File: src/rtl/maquina_planta_if.sv
// Command/sensor bundle between the wash controller and the washing-machine plant.
// master: controller side (drives valve/agitate/spin, reads sensors and status).
// slave:  plant side (reads commands, drives cheio/tempo/secar, nivel, estado, erro).
interface maquina_planta_if #(
    parameter int W = 8
);
    logic         valvula_agua;
    logic         modo_agitar;
    logic         modo_girar;
    logic         cheio;
    logic         tempo;
    logic         secar;
    logic [W-1:0] nivel;
    logic [1:0]   estado;
    logic         erro;

    modport master (
        output valvula_agua, modo_agitar, modo_girar,
        input  cheio, tempo, secar, nivel, estado, erro
    );

    modport slave (
        input  valvula_agua, modo_agitar, modo_girar,
        output cheio, tempo, secar, nivel, estado, erro
    );
endinterface

File: src/rtl/maquina_planta.sv
// Washing-machine plant model: water level, agitation timer and spin/drain cycle.
// Latency: one cycle, every output is registered and reflects the command sampled at that edge.
// Backpressure: none; commands are sampled every edge, and illegal combinations freeze state and set erro.
// Ports: clock, reset_n (async active-low), io_planta (slave: commands in, cheio/tempo/secar/nivel/estado/erro out).
module maquina_planta #(
    parameter int W         = 8,
    parameter int NIVEL_MAX = 15,
    parameter int TW        = 16,
    parameter int T_AGITAR  = 20,
    parameter int T_GIRAR   = 10
) (
    input  logic             clock,
    input  logic             reset_n,
    maquina_planta_if.slave  io_planta
);
    typedef enum logic [1:0] {
        OCIOSO        = 2'd0,
        ENCHENDO      = 2'd1,
        AGITANDO      = 2'd2,
        CENTRIFUGANDO = 2'd3
    } estado_t;

    localparam logic [W-1:0] L_NIVEL_MAX = W'(NIVEL_MAX);
    localparam logic [TW:0]  L_T_AG_EXT  = (TW+1)'(T_AGITAR);
    localparam logic [TW:0]  L_T_GI_EXT  = (TW+1)'(T_GIRAR);

    estado_t       r_estado;
    logic [W-1:0]  r_nivel;
    logic [TW-1:0] r_cnt_ag;
    logic [TW-1:0] r_cnt_gi;
    logic          r_cheio;
    logic          r_tempo;
    logic          r_secar;
    logic          r_erro;

    estado_t       w_estado_nx;
    logic [W-1:0]  w_nivel_nx;
    logic [TW-1:0] w_cnt_ag_nx;
    logic [TW-1:0] w_cnt_gi_nx;
    logic          w_cheio_nx;
    logic          w_tempo_nx;
    logic          w_secar_nx;
    logic          w_erro_nx;
    logic          w_ilegal;
    logic [TW:0]   w_ag_inc;
    logic [TW:0]   w_gi_inc;

    // More than one actuator command at once is a protocol violation.
    assign w_ilegal = (io_planta.valvula_agua & io_planta.modo_agitar) |
                      (io_planta.valvula_agua & io_planta.modo_girar)  |
                      (io_planta.modo_agitar  & io_planta.modo_girar);

    // One extra bit so the increment never wraps before the saturation compare.
    assign w_ag_inc = {1'b0, r_cnt_ag} + (TW+1)'(1);
    assign w_gi_inc = {1'b0, r_cnt_gi} + (TW+1)'(1);

    // State register (mode plus the plant's physical state).
    always_ff @(posedge clock or negedge reset_n) begin
        if (!reset_n) begin
            r_estado <= OCIOSO;
            r_nivel  <= '0;
            r_cnt_ag <= '0;
            r_cnt_gi <= '0;
            r_cheio  <= 1'b0;
            r_tempo  <= 1'b0;
            r_secar  <= 1'b0;
            r_erro   <= 1'b0;
        end else begin
            r_estado <= w_estado_nx;
            r_nivel  <= w_nivel_nx;
            r_cnt_ag <= w_cnt_ag_nx;
            r_cnt_gi <= w_cnt_gi_nx;
            r_cheio  <= w_cheio_nx;
            r_tempo  <= w_tempo_nx;
            r_secar  <= w_secar_nx;
            r_erro   <= w_erro_nx;
        end
    end

    // Next mode: follows the single active command; an illegal edge holds the mode.
    always_comb begin
        w_estado_nx = r_estado;
        if (!w_ilegal) begin
            if (io_planta.valvula_agua)     w_estado_nx = ENCHENDO;
            else if (io_planta.modo_agitar) w_estado_nx = AGITANDO;
            else if (io_planta.modo_girar)  w_estado_nx = CENTRIFUGANDO;
            else                            w_estado_nx = OCIOSO;
        end
    end

    // Plant response for the mode entered at this edge.
    always_comb begin
        w_nivel_nx  = r_nivel;
        w_cnt_ag_nx = r_cnt_ag;
        w_cnt_gi_nx = r_cnt_gi;
        w_tempo_nx  = r_tempo;
        w_secar_nx  = r_secar;
        w_erro_nx   = r_erro;
        w_cheio_nx  = r_cheio;
        if (w_ilegal) begin
            w_erro_nx = 1'b1;
        end else begin
            case (w_estado_nx)
                OCIOSO: begin
                    w_cnt_ag_nx = '0;
                    w_cnt_gi_nx = '0;
                    w_tempo_nx  = 1'b0;
                    w_secar_nx  = 1'b0;
                end
                ENCHENDO: begin
                    if (r_nivel < L_NIVEL_MAX) w_nivel_nx = r_nivel + W'(1);
                    else                       w_nivel_nx = L_NIVEL_MAX;
                    w_cnt_ag_nx = '0;
                    w_cnt_gi_nx = '0;
                    w_tempo_nx  = 1'b0;
                end
                AGITANDO: begin
                    // secar is pre-armed here so the controller sees it set on entering spin.
                    if (w_ag_inc >= L_T_AG_EXT) begin
                        w_cnt_ag_nx = L_T_AG_EXT[TW-1:0];
                        w_tempo_nx  = 1'b1;
                        w_secar_nx  = 1'b1;
                    end else begin
                        w_cnt_ag_nx = w_ag_inc[TW-1:0];
                    end
                    w_cnt_gi_nx = '0;
                    if (r_nivel == '0) w_erro_nx = 1'b1;
                end
                default: begin
                    if (r_nivel != '0) w_nivel_nx = r_nivel - W'(1);
                    if (w_gi_inc >= L_T_GI_EXT) w_cnt_gi_nx = L_T_GI_EXT[TW-1:0];
                    else                        w_cnt_gi_nx = w_gi_inc[TW-1:0];
                    w_cnt_ag_nx = '0;
                    w_tempo_nx  = 1'b0;
                    // Spin ends only once both the minimum time has passed and the tank is empty.
                    w_secar_nx  = !((w_gi_inc >= L_T_GI_EXT) && (w_nivel_nx == '0));
                end
            endcase
            w_cheio_nx = (w_nivel_nx == L_NIVEL_MAX);
        end
    end

    assign io_planta.nivel  = r_nivel;
    assign io_planta.estado = r_estado;
    assign io_planta.cheio  = r_cheio;
    assign io_planta.tempo  = r_tempo;
    assign io_planta.secar  = r_secar;
    assign io_planta.erro   = r_erro;
endmodule

File: src/flat_wrapper.sv
// flat-port wrapper written by rule: the top's interface ports become plain ports
module maquina_planta_flat 
#(
    parameter int W         = 8,
    parameter int NIVEL_MAX = 15,
    parameter int TW        = 16,
    parameter int T_AGITAR  = 20,
    parameter int T_GIRAR   = 10
)
  (clock, reset_n, io_planta_valvula_agua, io_planta_modo_agitar, io_planta_modo_girar, io_planta_cheio, io_planta_tempo, io_planta_secar, io_planta_nivel, io_planta_estado, io_planta_erro);
  maquina_planta_if #(.W(W)) io_planta_i ();
  input  logic clock;
  input  logic reset_n;
  input wire logic [$bits(io_planta_i.valvula_agua)-1:0] io_planta_valvula_agua;
  input wire logic [$bits(io_planta_i.modo_agitar)-1:0] io_planta_modo_agitar;
  input wire logic [$bits(io_planta_i.modo_girar)-1:0] io_planta_modo_girar;
  output wire logic [$bits(io_planta_i.cheio)-1:0] io_planta_cheio;
  output wire logic [$bits(io_planta_i.tempo)-1:0] io_planta_tempo;
  output wire logic [$bits(io_planta_i.secar)-1:0] io_planta_secar;
  output wire logic [$bits(io_planta_i.nivel)-1:0] io_planta_nivel;
  output wire logic [$bits(io_planta_i.estado)-1:0] io_planta_estado;
  output wire logic [$bits(io_planta_i.erro)-1:0] io_planta_erro;
  assign io_planta_i.valvula_agua = io_planta_valvula_agua;
  assign io_planta_i.modo_agitar = io_planta_modo_agitar;
  assign io_planta_i.modo_girar = io_planta_modo_girar;
  assign io_planta_cheio = io_planta_i.cheio;
  assign io_planta_tempo = io_planta_i.tempo;
  assign io_planta_secar = io_planta_i.secar;
  assign io_planta_nivel = io_planta_i.nivel;
  assign io_planta_estado = io_planta_i.estado;
  assign io_planta_erro = io_planta_i.erro;
  maquina_planta #(.W(W), .NIVEL_MAX(NIVEL_MAX), .TW(TW), .T_AGITAR(T_AGITAR), .T_GIRAR(T_GIRAR)) u_core (.clock(clock), .reset_n(reset_n), .io_planta(io_planta_i));
endmodule
File: config.mk
export PLATFORM = asap7
export DESIGN_NAME = maquina_planta_flat
export DESIGN_NICKNAME = d
export VERILOG_FILES = /design/src/rtl/maquina_planta_if.sv /design/src/rtl/maquina_planta.sv /design/src/flat_wrapper.sv
export SDC_FILE = /design/constraint.sdc
export NUM_CORES = 1
export LEC_CHECK = 0
export BUFFER_PORTS_ARGS = -buffer_cell BUFx2_ASAP7_75t_R
export CAP_MARGIN = 10
export CORE_MARGIN = 1.2
export CORE_UTILIZATION = 52
export CORNER = BC
export DETAILED_ROUTE_END_ITERATION = 10
export PLACE_DENSITY = 0.76
export REMOVE_ABC_BUFFERS = 1
export SETUP_SLACK_MARGIN = 30.0
export SKIP_CTS_REPAIR_TIMING = 1
export SYNTH_ARGS = -nofsm -noshare
export SYNTH_HDL_FRONTEND = slang
export SYNTH_SLANG_ARGS = --single-unit
File: constraint.sdc
# times in ps, capacitances in fF
create_clock -name clock -period 201 [get_ports clock]
set_input_delay 20.1 -clock clock [delete_from_list [all_inputs] [get_ports clock]]
set_output_delay 20.1 -clock clock [all_outputs]
set_load 1 [all_outputs]
==> results of run 1 <==
-- flip-flops by register name (all words and copies together), names as in the netlist --
signal,flops
u_core.io_planta.cheio,1
u_core.io_planta.erro,1
u_core.io_planta.estado,2
u_core.io_planta.nivel,8
u_core.io_planta.secar,1
u_core.io_planta.tempo,1
u_core.r_cnt_ag,5
u_core.r_cnt_gi,4
-- worst min path at each step --
stage / slack [ps] / startpoint / cells after the start / endpoint
finish: 1 / reset_n / 2 / u_core.io_planta.estado[0]
global route: 4 / reset_n / 2 / u_core.io_planta.cheio
CTS: -9 / reset_n / 1 / u_core.r_cnt_ag[4]
detailed placement: 32 / reset_n / 1 / u_core.io_planta.secar
global placement: 32 / reset_n / 1 / u_core.io_planta.secar
floorplan: 3 / reset_n / 0 / u_core.io_planta.cheio
-- Yosys cell counts --
cell and count:
OR2x2 5, DFFASRHQNx1 23, NAND2x1 6, OA21x2 7
BUFx4f 1, OA22x2 3, BUFx6f 5, INVx4 1
OR4x1 1, OA211x2 5, INVx2 2, OAI21x1 9
NOR2x1 6, TIEHIx1 1, AND3x1 9, XNOR2x2 1
AND5x1 1, NAND3x1 1, BUFx2 4, INVx1 21
AOI211x1 1, AND5x2 2, NOR3x1 1, AO221x1 1
AND2x2 6, AND4x1 8, OAI22x1 2, OR3x1 6
BUFx3 5, AOI21x1 6, AO21x2 2, AOI22x1 2
AO32x1 4, AO21x1 26
-- per-layer routing --
metal	vias to the layer above	routed length, um	global-route usage [%]
M7	-	0	0
M6	0	0	0
M5	0	10	1.62
M4	15	51	2.08
M3	141	278	16.2
M2	1069	181	16.2
M1	742	-	-
-- cell families (layout without fill, tap and decap cells) --
logic type | after synthesis | in the layout | share of synthesized area, %
XOR/XNOR | 1 | 1 | 0.662
other | 1 | 23 | 0.181
AO/OA/AOI/OAI | 68 | 68 | 30.3
buffers and inverters | 39 | 77 | 11.1
AND/OR/NAND/NOR | 52 | 52 | 21.7
flip-flops | 23 | 23 | 36.0
-- cells in the final DEF, fill, tap and decap left out, types with 7 or more instances in the layout --
cell type     n
DFFASRHQNx1  23
BUFx2        22
AO21x1       26
BUFx3        27
OA21x2        7
AND3x1        9
TIEHIx1      23
INVx1        20
OAI21x1       9
-- stage by stage --
step                utilization [%]  setup TNS [ps]
global route                   68.2               0
global placement               64.8               0
finish                         68.2               0
floorplan                         -           -61.7
detailed placement             64.8               0
CTS                            65.8               0
-- worst register-to-register path, stage by stage (launching register included) --
cell	delay, ps
DFFASRHQNx1	50
AND4x2	35
AND5x2	27
AOI21x1	11
OA211x2	28
AO21x1	19
OAI21x1	10
-- report_power, final --
part / internal [mW] / total, mW / switching, mW
registers: 0.166 / 0.183 / 0.0173
logic: 0.186 / 0.388 / 0.202
clock network: 0.0542 / 0.108 / 0.0541
total: 0.407 / 0.680 / 0.273
-- final cells by class --
type                       count  share of cell area (%)
clock buffer                   4                    1.52
inverter                      24                    3.81
multi-input combinational    121                    43.3
sequential                    23                    29.2
tap                           48                    4.69
tie                           23                    3.37
timing repair buffer          49                    14.0
==> key figures, run 1 <==
Status
  – Status: finished, final reports clean

Global routing
  – Vias in the first global route: about 1800
  – Pin count of the biggest net entering global routing: 24
  – Gr ovfl total: 0
  – First-pass GRT wire length: around 840 um
  – Total track usage: between 7 and 8%

Floorplanning
  – Die Y: between 9 and 10 um
  – Die Width: ~9 um
  – Core area: about 44 um^2
  – Row cnt: 24
  – Ports: 19
  – Starting density of the core: 55.4%
  – Die area: 85.1 um^2

Timing
  – Relative slew margins: between 70% and 80%
  – Setup Skew: 3.63 ps
  – Hold_ws: between 1 and 1.5 ps
  – Final hold violations: 0
  – PnR worst setup slack: between 10 and 15 ps
  – Tcrit/Tclk final: a little over nine tenths
  – Worst slew pin tran: 72.1 ps
  – RSZ-0062 raised after global routing: true
  – Max-slew violations: 0
  – Clock period minus worst slack: 190 ps
  – Final setup fails: 0
  – Fmax achieved: 5250 MHz

Synthesis
  – Yosys reg bits: 23
  – Netlist cell types: 34
  – Yosys top cell by area: DFFASRHQNx1
  – Sequential area share after synthesis: between 30% and 40%
  – Syn Inst Count: between 150 and 200
  – Synth top area cells: DFFASRHQNx1, AO21x1, OAI21x1
  – Synth top area share: a little over a third
  – Post-Syn Area: roughly 24 um^2
  – Synthesis Warnings: 1
  – Syn Area/Cell: roughly 0.13 um^2

Placed design
  – Post-Place Cells: 280
  – Setup Slack @ Placement: 8.70 ps
  – Port buffer count: 18
  – Placed inst area: approximately 28 um^2
  – Detailed Place HPWL: around 400 um
  – GPL Wtd Cong: 0.514

Worst setup path
  – CP Class: reg2reg
  – Critical path data required time: between 200 and 250 ps
  – Crit-path leading delay family: compound AO/OA/AOI/OAI gates
  – FF-to-FF End: u_core.io_planta.secar
  – R2r worst-path depth: 6
  – Worst path max stage delay: slightly below 50 ps
  – Worst reg2reg path startpoint: u_core.io_planta.nivel[1]
  – Arrival time of the worst setup path: 216 ps
  – CP Capture Type: flop
  – Max FO, Critical Path: 4
  – Worst setup SP type: flop
  – Worst-path cell chain: AND4x2, AND5x2, AOI21x1, OA211x2, AO21x1, OAI21x1
  – Crit path launch: u_core.io_planta.nivel[1]
  – Reg2reg setup slack: ~11 ps
  – CP max stage cell: DFFASRHQNx1
  – CP Depth: 6
  – CP Capture Point: u_core.io_planta.secar
  – Bufs and invs on worst path: 0

CTS
  – Skew-Pair Late Insertion Delay: 37 ps
  – Num CTS Buffers: 3
  – Longest Clk Path Bufs: 2
  – Clock transition at path regs: slightly above 30 ps
  – H-tree depth: 1
  – Clock root cell: BUFx2
  – CTS tree: built
  – Clk sinks: 23

Route
  – Detailed Route Iter0 Violations: 31
  – Final ANT Viol Nets: 0
  – TritonRoute pass-1 iters: 2
  – DRC Markers: 0
  – Vias per inst: between 6 and 7
  – Drt wl/cell: ~1.8 um
  – Via Count: roughly 2000
  – Final wirelength: 521 um

Cells and area
  – Share of cells above drive strength 1: 37.3%
  – Layout Nets: 250
  – Synthesis-to-layout area growth: 23.1%
  – Antenna cells: 0
  – Non-Filler Instances: about 300
  – Storage element area: just under 9 um^2
  – Fill cell count: between 200 and 250
  – Design Area, Final: 29.8 um^2
  – Multi-input gate area: 12.9 um^2

Pwr
  – Static Leak: 15.7 nW
  – Power Density: 22800 nW/um^2
  – Overall Power: between 0.6 and 0.7 mW
  – VDD IR max: between 4 and 5 mV

Worst hold path
  – HP Class: in2async

Job
  – Max Cap Viol: 0
(Power assumes the default switching activity.)
==> inputs of run 2 (changes only) <==
- GPL_TIMING_DRIVEN: unset -> 0
- SLEW_MARGIN: unset -> 15
==> key figures, run 2 (synthesized netlist as in run 1, its figures left out) <==
Placed design
  – Setup Slack @ Placement: -44.0 ps
  – Detailed Place HPWL: between 300 and 400 um
  – Port buffer count: 18
  – Post-Place Cells: 257
  – GPL Wtd Cong: 0.490

Pwr
  – Sequential Power Share: 26.4%
  – P_sw: around 0.29 mW
  – Power Density: around 25000 nW/um^2
  – Static Leak: 16.0 nW
  – VDD IR max: roughly 5 mV
  – Overall Power: around 0.75 mW
  – Pint: 0.460 mW
  – Combinational share of power: roughly three fifths
  – Clock share of power: 14.7%
  – Sw frac: approximately two fifths

Cells and area
  – Multi-input gate area: approximately 13 um^2
  – Synthesis-to-layout area growth: 26.1%
  – Fill cell count: roughly 230
  – Layout Nets: between 200 and 300
  – Most frequent cells in the layout: BUFx3, AO21x1, DFFASRHQNx1, TIEHIx1, BUFx2
  – Antenna cells: 0
  – Non-Filler Instances: 301
  – Storage element area: around 8.7 um^2
  – Max reg flops: 8
  – Share of cells above drive strength 1: about two fifths
  – Commonest non-fill, non-tap cell in the layout: BUFx3

Timing
  – RSZ-0062 raised after global routing: true
  – Worst slew pin tran: between 80 and 90 ps
  – PnR worst setup slack: -8.24 ps
  – Post-route setup TNS: -26.7 ps
  – Final hold violations: 6
  – Fmax achieved: 4780 MHz
  – Tcrit/Tclk final: 104%
  – Max-slew violations: 0
  – Clock period minus worst slack: between 200 and 250 ps
  – Relative slew margins: between 70% and 80%
  – Final setup fails: 4
  – Setup Skew: between 2 and 3 ps
  – Hold_ws: -0.956 ps

CTS
  – Num CTS Buffers: 3
  – Skew-Pair Late Insertion Delay: between 30 and 40 ps
  – Longest Clk Path Bufs: 2
  – Clk sinks: 23
  – Clock transition at path regs: around 30 ps
  – CTS tree: built
  – H-tree depth: 1
  – Clock root cell: BUFx2

Global routing
  – Total track usage: 6.84%
  – Gr ovfl total: 0
  – Pin count of the biggest net entering global routing: 24
  – Vias in the first global route: around 1600
  – First-pass GRT wire length: around 760 um

Route
  – Via Count: approximately 2000
  – TritonRoute pass-1 iters: 3
  – M2 WL: 187 um
  – M4 WL post-DR: 55 um
  – Detailed Route Iter0 Violations: 33
  – Vias per inst: about 6.7
  – Final ANT Viol Nets: 0
  – DR WL M3: approximately 290 um
  – DRC Markers: 0
  – Final wirelength: approximately 540 um
  – Drt wl/cell: approximately 1.8 um

Worst setup path
  – CP Class: reg2reg
  – Worst setup SP type: flop
  – Critical path data required time: between 200 and 250 ps
  – CP Capture Type: flop
  – Max FO, Critical Path: 8
  – Arrival time of the worst setup path: between 200 and 250 ps

Job
  – Max Cap Viol: 0

Floorplanning
  – Die Y: around 9.2 um
  – Starting density of the core: ~55%
  – Die area: roughly 85 um^2
  – Die Width: between 9 and 10 um
  – Core area: 43.7 um^2
  – Ports: 19
  – Row cnt: 24

Status
  – Status: finished, violations left
  – Violated checks: hold timing, setup timing

Worst hold path
  – HP Class: in2async
-- run 2: cell count changes in the layout (fill, tap and decap cells not counted) --
cell    delta
AO21x1     -1
AO21x2     +1
BUFx3     +10
BUFx6f     -1
INVx1      +1
INVx2      -1
-- run 2: final cells by class --
type / count / area share (%)
inverter: 24 / 3.68
multi-input combinational: 121 / 42.3
tap: 48 / 4.58
clock buffer: 4 / 1.48
tie: 23 / 3.29
sequential: 23 / 28.5
timing repair buffer: 58 / 16.1
-- run 2: metal layers --
metal | up-vias | global-route usage, % | share of wire, %
M2 | 1104 | 14.8 | 35
M6 | 0 | 0 | 0
M3 | 144 | 14.3 | 53
M1 | 760 | - | -
M5 | 0 | 2.06 | 2.2
M4 | 20 | 1.79 | 10
M7 | - | 0 | 0
-- run 2: through the flow --
stage	utilization (%)	cell area (um^2)
floorplan	-	23.6
global placement	60.2	26.3
detailed placement	60.2	26.3
CTS	61.2	26.8
global route	69.8	30.5
finish	69.8	30.5
-- run 2: path summary, 6_finish.rpt --
| kind | slack (ps) | to | depth (start not counted) | start |
|---|---|---|---|---|
| worst max-delay path | -8 | u_core.io_planta.cheio | 6 | u_core.io_planta.nivel[0] |
| worst min-delay path | -1 | u_core.io_planta.nivel[1] | 2 | reset_n |
| worst max register to register | -8 | u_core.io_planta.cheio | 6 | u_core.io_planta.nivel[0] |
| worst min register to register | 44 | u_core.r_cnt_gi[1] | 1 | u_core.r_cnt_gi[1] |
| max in group asynchronous | 181 | u_core.io_planta.nivel[5] | 2 | reset_n |
| min in group clock | 5 | u_core.io_planta.tempo | 2 | io_planta_modo_agitar |
-- run 2: worst max-delay path, cell delays in order (launching register included) --
cell and delay (ps):
DFFASRHQNx1 59, AND4x2 41, BUFx3 19, OA22x2 16
OA211x2 20, AND4x1 22, AO32x1 19
-- run 2: power groups by stage --
stage	Sequential (mW)	Clock, mW	Combinational [mW]
global route	0.200	0.117	0.459
floorplan	0.225	0	0.211
finish	0.198	0.110	0.443
detailed placement	0.233	0	0.262
CTS	0.229	0.111	0.264
global placement	0.231	0	0.258
==> inputs of run 3 (changes only) <==
- SETUP_SLACK_MARGIN: 30.0 -> unset
==> key figures, run 3 (synthesized netlist as in run 1, its figures left out) <==
Placed design
  – GPL Wtd Cong: roughly 0.5
  – Port buffer count: 18
  – Detailed Place HPWL: between 300 and 400 um
  – Setup Slack @ Placement: -44.0 ps
  – Post-Place Cells: between 200 and 300

Cells and area
  – Layout Nets: approximately 250
  – Share of cells above drive strength 1: between 30% and 40%
  – Commonest non-fill, non-tap cell in the layout: BUFx3
  – Multi-input gate area: around 13 um^2
  – Storage element area: ~8.7 um^2
  – Non-Filler Instances: just under 300
  – Synthesis-to-layout area growth: 23.3%
  – Fill cell count: ~230
  – Max reg flops: 8
  – Most frequent cells in the layout: BUFx3, AO21x1, DFFASRHQNx1, TIEHIx1, BUFx2
  – Antenna cells: 0

Worst setup path
  – CP Class: reg2reg
  – Arrival time of the worst setup path: 235 ps
  – Worst-path cell chain: AND4x2, BUFx3, OA22x2, OA211x2, AND4x1, AO32x1
  – Bufs and invs on worst path: 1
  – CP max stage cell: DFFASRHQNx1
  – Worst setup SP type: flop
  – Critical path data required time: about 230 ps
  – Max FO, Critical Path: 8
  – Worst path max stage delay: 59 ps
  – Crit-path leading delay family: simple AND/OR/NAND/NOR gates
  – CP Capture Type: flop

Pwr
  – Sequential Power Share: between 20 and 30%
  – Clock share of power: 15.3%
  – Power Density: 24200 nW/um^2
  – Combinational share of power: a little under three fifths
  – P_sw: around 0.28 mW
  – Static Leak: ~15 nW
  – Pint: ~0.44 mW
  – VDD IR max: approximately 4.5 mV
  – Sw frac: between 30% and 40%

Floorplanning
  – Die area: 85.1 um^2
  – Die Width: about 9.2 um
  – Starting density of the core: a little under three fifths
  – Ports: 19
  – Die Y: 9.22 um
  – Row cnt: 24
  – Core area: approximately 44 um^2

CTS
  – Clock root cell: BUFx2
  – Longest Clk Path Bufs: 2
  – Num CTS Buffers: 3
  – CTS tree: built
  – Clk sinks: 23
  – H-tree depth: 1
  – Clock transition at path regs: between 20 and 30 ps
  – Skew-Pair Late Insertion Delay: around 37 ps

Route
  – Drt wl/cell: between 1.5 and 2 um
  – Final ANT Viol Nets: 0
  – DRC Markers: 0
  – Detailed Route Iter0 Violations: 42
  – Final wirelength: between 500 and 600 um
  – Via Count: between 1500 and 2000
  – Vias per inst: 6.64
  – TritonRoute pass-1 iters: 3

Timing
  – Final hold violations: 6
  – Tcrit/Tclk final: 103%
  – Relative slew margins: between 70% and 80%
  – Worst slew pin tran: around 80 ps
  – PnR worst setup slack: -6.69 ps
  – Hold_ws: -0.757 ps
  – Clock period minus worst slack: a little over 200 ps
  – Fmax achieved: around 4800 MHz
  – Max-slew violations: 0
  – Setup Skew: 3.48 ps
  – RSZ-0062 raised after global routing: true
  – Final setup fails: 4

Global routing
  – Gr ovfl total: 0
  – Pin count of the biggest net entering global routing: 24
  – Vias in the first global route: roughly 1600
  – First-pass GRT wire length: 764 um
  – Total track usage: just under 7%

Status
  – Violated checks: hold timing, setup timing
  – Status: finished, violations left

Job
  – Max Cap Viol: 0

Worst hold path
  – HP Class: in2async
## run 3: cell types whose count changed in the layout (fill, tap and decap cells not counted), sizes merged
cell and change:
BUF -7
## run 3: path summary, 6_finish.rpt
check / startpoint / to / slack, ps / cells after the start
max: u_core.io_planta.nivel[0] / u_core.io_planta.cheio / -7 / 6
min: reset_n / u_core.io_planta.nivel[1] / -0.8 / 2
max reg2reg: u_core.io_planta.nivel[0] / u_core.io_planta.cheio / -7 / 6
min reg2reg: u_core.r_cnt_gi[1] / u_core.r_cnt_gi[1] / 44 / 1
max in group asynchronous: reset_n / u_core.io_planta.estado[1] / 181 / 2
min in group clock: io_planta_modo_agitar / u_core.io_planta.tempo / 4 / 2
## run 3: power by group through the flow
| stage | registers [mW] | logic [mW] | clock network (mW) |
|---|---|---|---|
| 6_report | 0.201 | 0.411 | 0.110 |
| 5_1_grt | 0.204 | 0.427 | 0.117 |
| 4_1_cts | 0.229 | 0.264 | 0.111 |
| 3_5_place_dp | 0.233 | 0.262 | 0 |
| 3_3_place_gp | 0.231 | 0.258 | 0 |
| 2_1_floorplan | 0.225 | 0.211 | 0 |
## run 3: stage by stage
stage | util (%) | power [mW] | area [um^2] | TNS (ps)
after global routing | 68.3 | 0.748 | 29.9 | -41.9
after detailed placement | 60.2 | 0.495 | 26.3 | -161
final | 68.3 | 0.723 | 29.9 | -24.3
after CTS | 61.2 | 0.603 | 26.8 | -188
after floorplan | - | 0.436 | 23.6 | -61.7
after global placement | 60.2 | 0.489 | 26.3 | -135
## run 3: layout make-up
| class | count | area share, % |
|---|---|---|
| flip-flops and latches | 23 | 29.2 |
| multi-input cells | 121 | 43.3 |
| repair buffers | 51 | 14.2 |
| tie cells | 23 | 3.37 |
| well taps | 48 | 4.69 |
| clock buffers | 4 | 1.51 |
| inverters | 24 | 3.76 |
## run 3: layer usage
layer / up-vias / GRT usage (%) / routed length [um]
M5: 0 / 2.06 / 13
M7: - / 0 / 0
M1: 746 / - / -
M4: 18 / 1.79 / 56
M2: 1055 / 14.8 / 184
M3: 134 / 14.3 / 279
M6: 0 / 0 / 0
